### src/rtl/tcu_fedp_arbiter.sv
// Round-robin front end sharing one fixed-latency FEDP pipeline between NUM_REQS requesters.
// Tracks {valid, idx, tag} beside the FEDP and returns results through a registered valid/ready port.
module tcu_fedp_arbiter #(
    parameter int NUM_REQS  = 4,
    parameter int N         = 4,
    parameter int LATENCY   = 8,
    parameter int TAG_WIDTH = 4
) (
    input  logic                                 clk,
    input  logic                                 reset,
    input  logic [NUM_REQS-1:0]                  req_valid,
    output logic [NUM_REQS-1:0]                  req_ready,
    input  logic [NUM_REQS-1:0][3:0]             req_fmt_s,
    input  logic [NUM_REQS-1:0][3:0]             req_fmt_d,
    input  logic [NUM_REQS-1:0][N*32-1:0]        req_a_row,
    input  logic [NUM_REQS-1:0][N*32-1:0]        req_b_col,
    input  logic [NUM_REQS-1:0][31:0]            req_c_val,
    input  logic [NUM_REQS-1:0][TAG_WIDTH-1:0]   req_tag,
    output logic                                 fedp_enable,
    output logic [3:0]                           fedp_fmt_s,
    output logic [3:0]                           fedp_fmt_d,
    output logic [N*32-1:0]                      fedp_a_row,
    output logic [N*32-1:0]                      fedp_b_col,
    output logic [31:0]                          fedp_c_val,
    input  logic [31:0]                          fedp_d_val,
    output logic                                 rsp_valid,
    input  logic                                 rsp_ready,
    output logic [31:0]                          rsp_d_val,
    output logic [$clog2(NUM_REQS)-1:0]          rsp_idx,
    output logic [TAG_WIDTH-1:0]                 rsp_tag,
    output logic                                 busy
);

    localparam int IDX_W = $clog2(NUM_REQS);

    if (NUM_REQS < 2) begin : g_bad_num_reqs
        $error("tcu_fedp_arbiter: NUM_REQS must be >= 2");
    end
    if (LATENCY < 1) begin : g_bad_latency
        $error("tcu_fedp_arbiter: LATENCY must be >= 1");
    end

    logic [IDX_W-1:0] rr;
    logic [IDX_W-1:0] grant_idx;
    logic [IDX_W:0]   cand;
    logic             any_valid;
    logic             fire;
    logic             tail_vld;

    logic [LATENCY-1:0]                vld_pipe;
    logic [LATENCY-1:0][IDX_W-1:0]     idx_pipe;
    logic [LATENCY-1:0][TAG_WIDTH-1:0] tag_pipe;

    // First valid requester scanning upward from rr, wrapping modulo NUM_REQS.
    always_comb begin
        grant_idx = rr;
        any_valid = 1'b0;
        cand      = '0;
        for (int i = 0; i < NUM_REQS; i++) begin
            cand = {1'b0, rr} + (IDX_W+1)'(i);
            if (cand >= (IDX_W+1)'(NUM_REQS))
                cand = cand - (IDX_W+1)'(NUM_REQS);
            if (!any_valid && req_valid[cand[IDX_W-1:0]]) begin
                grant_idx = cand[IDX_W-1:0];
                any_valid = 1'b1;
            end
        end
    end

    assign tail_vld    = vld_pipe[LATENCY-1];
    // Freeze only when a finished result has nowhere to go.
    assign fedp_enable = !(tail_vld && rsp_valid && !rsp_ready);
    assign fire        = any_valid && fedp_enable;

    always_comb begin
        req_ready = '0;
        if (fire)
            req_ready[grant_idx] = 1'b1;
    end

    assign fedp_fmt_s = req_fmt_s[grant_idx];
    assign fedp_fmt_d = req_fmt_d[grant_idx];
    assign fedp_a_row = req_a_row[grant_idx];
    assign fedp_b_col = req_b_col[grant_idx];
    assign fedp_c_val = req_c_val[grant_idx];

    always_ff @(posedge clk) begin
        if (!reset) begin
            rr       <= '0;
            vld_pipe <= '0;
        end else begin
            if (fire)
                rr <= (grant_idx == IDX_W'(NUM_REQS-1)) ? '0 : grant_idx + 1'b1;
            if (fedp_enable) begin
                vld_pipe[0] <= fire;
                for (int k = 1; k < LATENCY; k++)
                    vld_pipe[k] <= vld_pipe[k-1];
            end
        end
    end

    // Side-band payload is qualified by vld_pipe, so it needs no reset.
    always_ff @(posedge clk) begin
        if (fedp_enable) begin
            idx_pipe[0] <= grant_idx;
            tag_pipe[0] <= req_tag[grant_idx];
            for (int k = 1; k < LATENCY; k++) begin
                idx_pipe[k] <= idx_pipe[k-1];
                tag_pipe[k] <= tag_pipe[k-1];
            end
        end
    end

    always_ff @(posedge clk) begin
        if (!reset) begin
            rsp_valid <= 1'b0;
            rsp_d_val <= '0;
            rsp_idx   <= '0;
            rsp_tag   <= '0;
        end else if (fedp_enable && tail_vld) begin
            rsp_valid <= 1'b1;
            rsp_d_val <= fedp_d_val;
            rsp_idx   <= idx_pipe[LATENCY-1];
            rsp_tag   <= tag_pipe[LATENCY-1];
        end else if (rsp_ready) begin
            rsp_valid <= 1'b0;
        end
    end

    assign busy = (|vld_pipe) || rsp_valid;

endmodule

### config.mk
export PLATFORM = ihp-sg13g2
export DESIGN_NAME = tcu_fedp_arbiter
export DESIGN_NICKNAME = d
export VERILOG_FILES = /design/src/rtl/tcu_fedp_arbiter.sv
export SDC_FILE = /design/constraint.sdc
export NUM_CORES = 1
export LEC_CHECK = 0
export ABC_AREA = 1
export BUFFER_PORTS_ARGS = -buffer_cell sg13g2_buf_1
export CORE_AREA = 18 18 526 529
export DETAILED_ROUTE_END_ITERATION = 10
export DIE_AREA = 0 0 544 547
export PLACE_DENSITY = 0.3
export SYNTH_ARGS = -nofsm -noshare
export SYNTH_HDL_FRONTEND = slang
export SYNTH_SLANG_ARGS = --single-unit
### constraint.sdc
create_clock -name clk -period 3.8 [get_ports clk]
set_clock_uncertainty 0.2 [all_clocks]
set_input_delay 0.76 -clock clk [delete_from_list [all_inputs] [get_ports clk]]
set_output_delay 0.76 -clock clk [all_outputs]
set_load 0.05 [all_outputs]
**After elaboration in Yosys (flattened, before gate mapping)**

Cells that the tools add are included.

- Register bits after elaboration: 97
- Input port bits: 1239
- Output and inout bits: 341
- Logic and storage cells: 95

- $add $sub $neg: 8
- Order comparisons: 10
- Equality and inequality tests: 1
- Mux-type cells: 38
- Reduce and logical (&&, ||, !) cells: 16

Operators by type and width:

| operator | count |
|---|---|
| $bmux W128 S2 | 2 |
| $mux W128 | 2 |
| $bmux W32 S2 | 1 |
| $mux W32 | 1 |
| $bmux W4 S2 | 3 |
| $mux W2 | 9 |
| $mux W4 | 4 |
| $lt A2 B3 Y1 const B | 5 |
| $mux W1 | 11 |
| $ge A3 B3 Y1 const B | 3 |
| $bmux W1 S2 | 4 |
| $logic_and A1 B1 Y1 | 8 |
| $reduce_or A8 Y1 | 1 |
| $sub A2 B1 Y2 const B | 4 |
| $add A2 B2 Y3 const B | 2 |
| $logic_not A1 Y1 | 5 |
| $add A2 B1 Y3 const B | 1 |
| $ge A2 B3 Y1 const B | 1 |
| $add A2 B1 Y2 const B | 1 |
| $demux W1 S2 | 1 |
| $eq A2 B2 Y1 const B | 1 |
| $ge A2 B1 Y1 const B | 1 |
| $reduce_bool A2 Y1 | 1 |
| $logic_or A1 B1 Y1 | 1 |

**Logic depth before layout (Yosys ltp)**

- Depth in word-level cells: 19
- Depth in mapped cells: 19
- Mapped depth without buffers: 16

**Worst setup path before layout**

Ideal clock, no wire load.

- Path type: input to output
- Start: input req_valid[3]
- End: output fedp_a_row[10]
- Data arrival time: 2.094 ns
- Data required time: 2.840 ns
- Path slack: 0.746 ns
- Stages on the path: 14
- Path buffers: 4
- Cells stage by stage: nand2_1 nand2_2 o21ai_1 nand4_1 nand2_1 nand2_1 nand2_1 buf_8 nor2_1 buf_8 buf_8 buf_4 a22oi_1 nand2_1

- Longest elaborated chain between the ends: 14
- Elaborated cells on any way between the ends: 23
- Classes of those cells: mux: 17; reduce/logical: 6

Ends and longest elaborated chain:

| element | RTL line | source |
|---|---|---|
| from (decl) | 11 | `input logic [NUM_REQS-1:0] req_valid,` |
| $bmux W1 S2 | 63 | `if (!any_valid && req_valid[cand[IDX_W-1:0]]) begin` |
| $mux W1 (implied by the code) | 63 |  |
| $mux W1 | 63 |  |
| $logic_not A1 Y1 | 63 |  |
| $logic_and A1 B1 Y1 | 63 |  |
| $mux W1 | 63 |  |
| $logic_not A1 Y1 | 63 |  |
| $logic_and A1 B1 Y1 | 63 |  |
| $mux W1 | 63 |  |
| $logic_not A1 Y1 | 63 |  |
| $logic_and A1 B1 Y1 | 63 |  |
| $mux W2 * | 63 |  |
| $bmux W128 S2 * | 83 | `assign fedp_a_row = req_a_row[grant_idx];` |
| $mux W128 (implied by the code) * | 83 |  |
| to (decl) | 22 | `output logic [N*32-1:0] fedp_a_row,` |

Mark *: on every way between the ends. The rest lies on a longest branch, timed or not. The select of a mux whose other input is x is not followed.

**Worst setup path after layout**

- Start: input req_valid[0]
- End: output fedp_c_val[28]

- Longest elaborated chain between the ends: 14
- Elaborated cells on any way between the ends: 23
- Classes of those cells: mux: 17; reduce/logical: 6

Ends and longest elaborated chain:

| element | RTL line | source |
|---|---|---|
| $bmux W1 S2 | 63 |  |
| $mux W1 (implied by the code) | 63 |  |
| $mux W1 | 63 |  |
| $logic_not A1 Y1 | 63 |  |
| $logic_and A1 B1 Y1 | 63 |  |
| $mux W1 | 63 |  |
| $logic_not A1 Y1 | 63 |  |
| $logic_and A1 B1 Y1 | 63 |  |
| $mux W1 | 63 |  |
| $logic_not A1 Y1 | 63 |  |
| $logic_and A1 B1 Y1 | 63 |  |
| $mux W2 * | 63 |  |
| $bmux W32 S2 * | 85 | `assign fedp_c_val = req_c_val[grant_idx];` |
| $mux W32 (implied by the code) * | 85 |  |
| to (decl) | 24 | `output logic [31:0] fedp_c_val,` |

Marks and branches as above.

==> flow_metrics.env <==
export IMPL_syn_area_per_cell_um2=12.69
export IMPL_synth_top_area_share_pct=35.38
export IMPL_post_drt_wl_per_cell_um=78.45
export IMPL_clock_sinks=97
export IMPL_worst_path_most_repeated_cell="nand2_2"
export IMPL_grt_pass1_vias=21660
export IMPL_start_util_pct=7.072
export IMPL_metal3_length_um=140200
export IMPL_rsz0062_at_grt="yes"
export IMPL_drc=0
export IMPL_clockBufferDepth=2
export IMPL_wl_metal4_um=7949
export IMPL_worst_slew_pin_slew_ns=0.4086
export IMPL_critical_path_max_stage_delay_ns=0.19
export IMPL_rr_endpoint="tag_pipe[3]"
export IMPL_final_cell_mix="buf_1, a22oi_1, buf_8"
export IMPL_clock_fmax_ghz=0.2716
export IMPL_violations="max-fanout violations"
export IMPL_place_congestion=0.7047
export IMPL_finalWorstSetupSlack_ns=0.1175
export IMPL_cp_arrival_ns=2.72
export IMPL_endpoint="fedp_c_val[28]"
export IMPL_num_vias=21300
export IMPL_portBuffers=1579
export IMPL_antenna_left=0
export IMPL_finalCritPeriodShare_pct=96.91
export IMPL_hp_class="flip-flop to flip-flop"
export IMPL_synth_cells=1432
export IMPL_dr_pass1_iters=5
export IMPL_clk_pin_slew_worst_paths_ns=0.03
export IMPL_ys_seq_elements=97
export IMPL_critPathCaptureType="output port"
export IMPL_rrSetupSlack_ns=1.33
export IMPL_multi_input_area_um2=11220
export IMPL_cts_made_buffers=17
export IMPL_globalRouteTotalUtil_pct=11.12
export IMPL_grt_max_degree=17
export IMPL_tap_cells=0
export IMPL_critPathRequiredTime_ns=2.84
export IMPL_drt_iter0_drc=1724
export IMPL_die_w_um=544
export IMPL_fillers=19370
export IMPL_syn_cell_area_um2=18170
export IMPL_start_kind="input port"
export IMPL_antenna_found_initial=181
export IMPL_critPathBufInv=8
export IMPL_syn_to_final_growth_pct=117.9
export IMPL_cts_tree="built"
export IMPL_synthTopCellsByArea="a22oi_1, dfrbpq_1, nand2_1"
export IMPL_slew_violations=0
export IMPL_worst_skew_pair_late_latency_ns=0.22
export IMPL_slew_headroom_pct=83.70
export IMPL_die_h_um=547
export IMPL_vias_per_cell=6.235
export IMPL_drive_gt1_share_pct=18.31
export IMPL_preCtsSetupSlack_ns=-0.1655
export IMPL_path_cells="buf_1 > nand2_2 > nand2_2 > nand2_1 > nand2_2 > nor2_2 > nand4_1 > buf_1 > nand3_1 > nand2_2 > nor2_2 > buf_8 > buf_8 > buf_4 > buf_2 > a22oi_1 > nand2_1 > buf_4 > buf_8"
export IMPL_clockRootBuffer="buf_16"
export IMPL_dieArea_um2=297600
export IMPL_synth_warnings=1
export IMPL_cp_num_cells=19
export IMPL_yosys_area_top_type="a22oi_1"
export IMPL_final_hold_violation_count=0
export IMPL_worst_r2r_path_depth=15
export IMPL_worstPathMaxFanout=8
export IMPL_crit_type="input port to output port"
export IMPL_core_area_um2=257000
export IMPL_num_io_pins=1580
export IMPL_cap_violations=0
export IMPL_crit_start="req_valid[0]"
export IMPL_min_period_ns=3.682
export IMPL_hpwl_um=254600
export IMPL_final_core_util_pct=15.41
export IMPL_ctsHoldBuffers=0
export IMPL_status="finished, violations left"
export IMPL_reg2reg_from="rr[0]"
export IMPL_grt_pass1_wl_um=316800
export IMPL_nets=4629
export IMPL_cp_slowest_cell="nand4_1"
export IMPL_synth_distinct_cells=25
export IMPL_finalSetupViolCount=0
export IMPL_drt_wl_total_um=268000
export IMPL_tns_ns=0
export IMPL_wl_metal2_um=116800
export IMPL_cts_max_level=4
export IMPL_yosysSeqAreaShare_pct=26.18
export IMPL_overflow=0
export IMPL_ys_area_um2=18150
export IMPL_rows=134
export IMPL_drv_fanout=1
export IMPL_mostFrequentLayoutCell="buf_1"
export IMPL_regArea_um2=4752
export IMPL_path_delay_family="simple AND/OR/NAND/NOR gates"
how the worst min path moves through the flow:
stage,start,end,depth (start not counted)
3_3_place_gp,rsp_idx[0],rsp_idx[0],2
6_report,rsp_tag[2],rsp_tag[2],2
5_1_grt,rsp_d_val[31],rsp_d_val[31],2
4_1_cts,rsp_idx[0],rsp_idx[0],2
3_5_place_dp,rsp_tag[0],rsp_tag[0],2
2_1_floorplan,vld_pipe[1],vld_pipe[1],2
stage by stage:
step,cells,area [um2],hold slack [ns]
floorplan,1528,18870,0.07773
detailed placement,3360,38230,0.07907
global placement,3358,38210,0.07782
CTS,3396,39140,0.08748
finish,3416,39600,0.08486
global route,3412,39580,0.09937
sequential cells by signal, summed over array words and instances, names as in the netlist:
signal / count
rsp_valid: 1
rsp_idx: 2
rsp_tag: 4
tag_pipe: 32
vld_pipe: 8
rsp_d_val: 32
idx_pipe: 16
rr: 2
kinds of logic after synthesis:
logic type / count (synthesis) / synth area share [%]
DFF: 97 / 26.18
buffers and inverters: 209 / 12.77
other: 1 / 0.03998
muxes: 42 / 4.198
xor gates and xnor gates: 4 / 0.3199
and+or+nand+nor: 385 / 16.01
AOI/OAI and AO/OA: 694 / 40.48
worst reg2reg max path: stages (launching register included):
cell	delay [ns]
dfrbpq_1	0.38
inv_8	0.09
nand2_2	0.06
nand2_2	0.06
o21ai_1	0.20
buf_1	0.13
nand3_1	0.10
nand2_2	0.07
xnor2_1	0.14
buf_1	0.11
nor2_2	0.12
buf_4	0.16
buf_1	0.22
a21oi_1	0.14
nor2b_1	0.12
nor2b_1	0.06
cell usage after synthesis:
cell,instances
a21oi_1,55
a22oi_1,592
buf_1,28
buf_16,1
buf_2,72
buf_4,26
buf_8,32
dfrbpq_1,97
inv_1,49
inv_8,1
mux2_1,42
nand2_1,329
nand2_2,6
nand2b_1,4
nand3_1,18
nand4_1,2
nor2_1,8
nor2_2,5
nor2b_1,8
nor3_1,4
nor4_1,1
o21ai_1,47
tiehi,1
xnor2_1,3
xor2_1,1
cell type report:
class	instances	share of cell area, %
clock buffer	17	1.947
antenna	13	0.1787
multi-input combinational	1125	28.35
clock inverter	15	0.2062
tie	97	1.778
inverter	50	0.7194
sequential	97	12.00
timing repair buffer	2002	54.82
per-layer routing:
layer / vias up / part of all wire, % / global-route usage, %
Metal3: 1174 / 52 / 21.30
Metal2: 10360 / 44 / 22.80
Metal4: 344 / 3.0 / 0.2507
Metal5: - / 1.2 / 0.1652
Metal1: 9424 / - / -
timing repair:
action,in CTS,in global routing
gates cloned,0,0
endpoints found under the setup margin,56,128
resized for setup,3,63
setup buffers,4,7
pin swaps,7,26
Power is left out: the tool's default activity adds up to more than one toggle a clock period on the data nets, which glitch-free logic cannot reach.
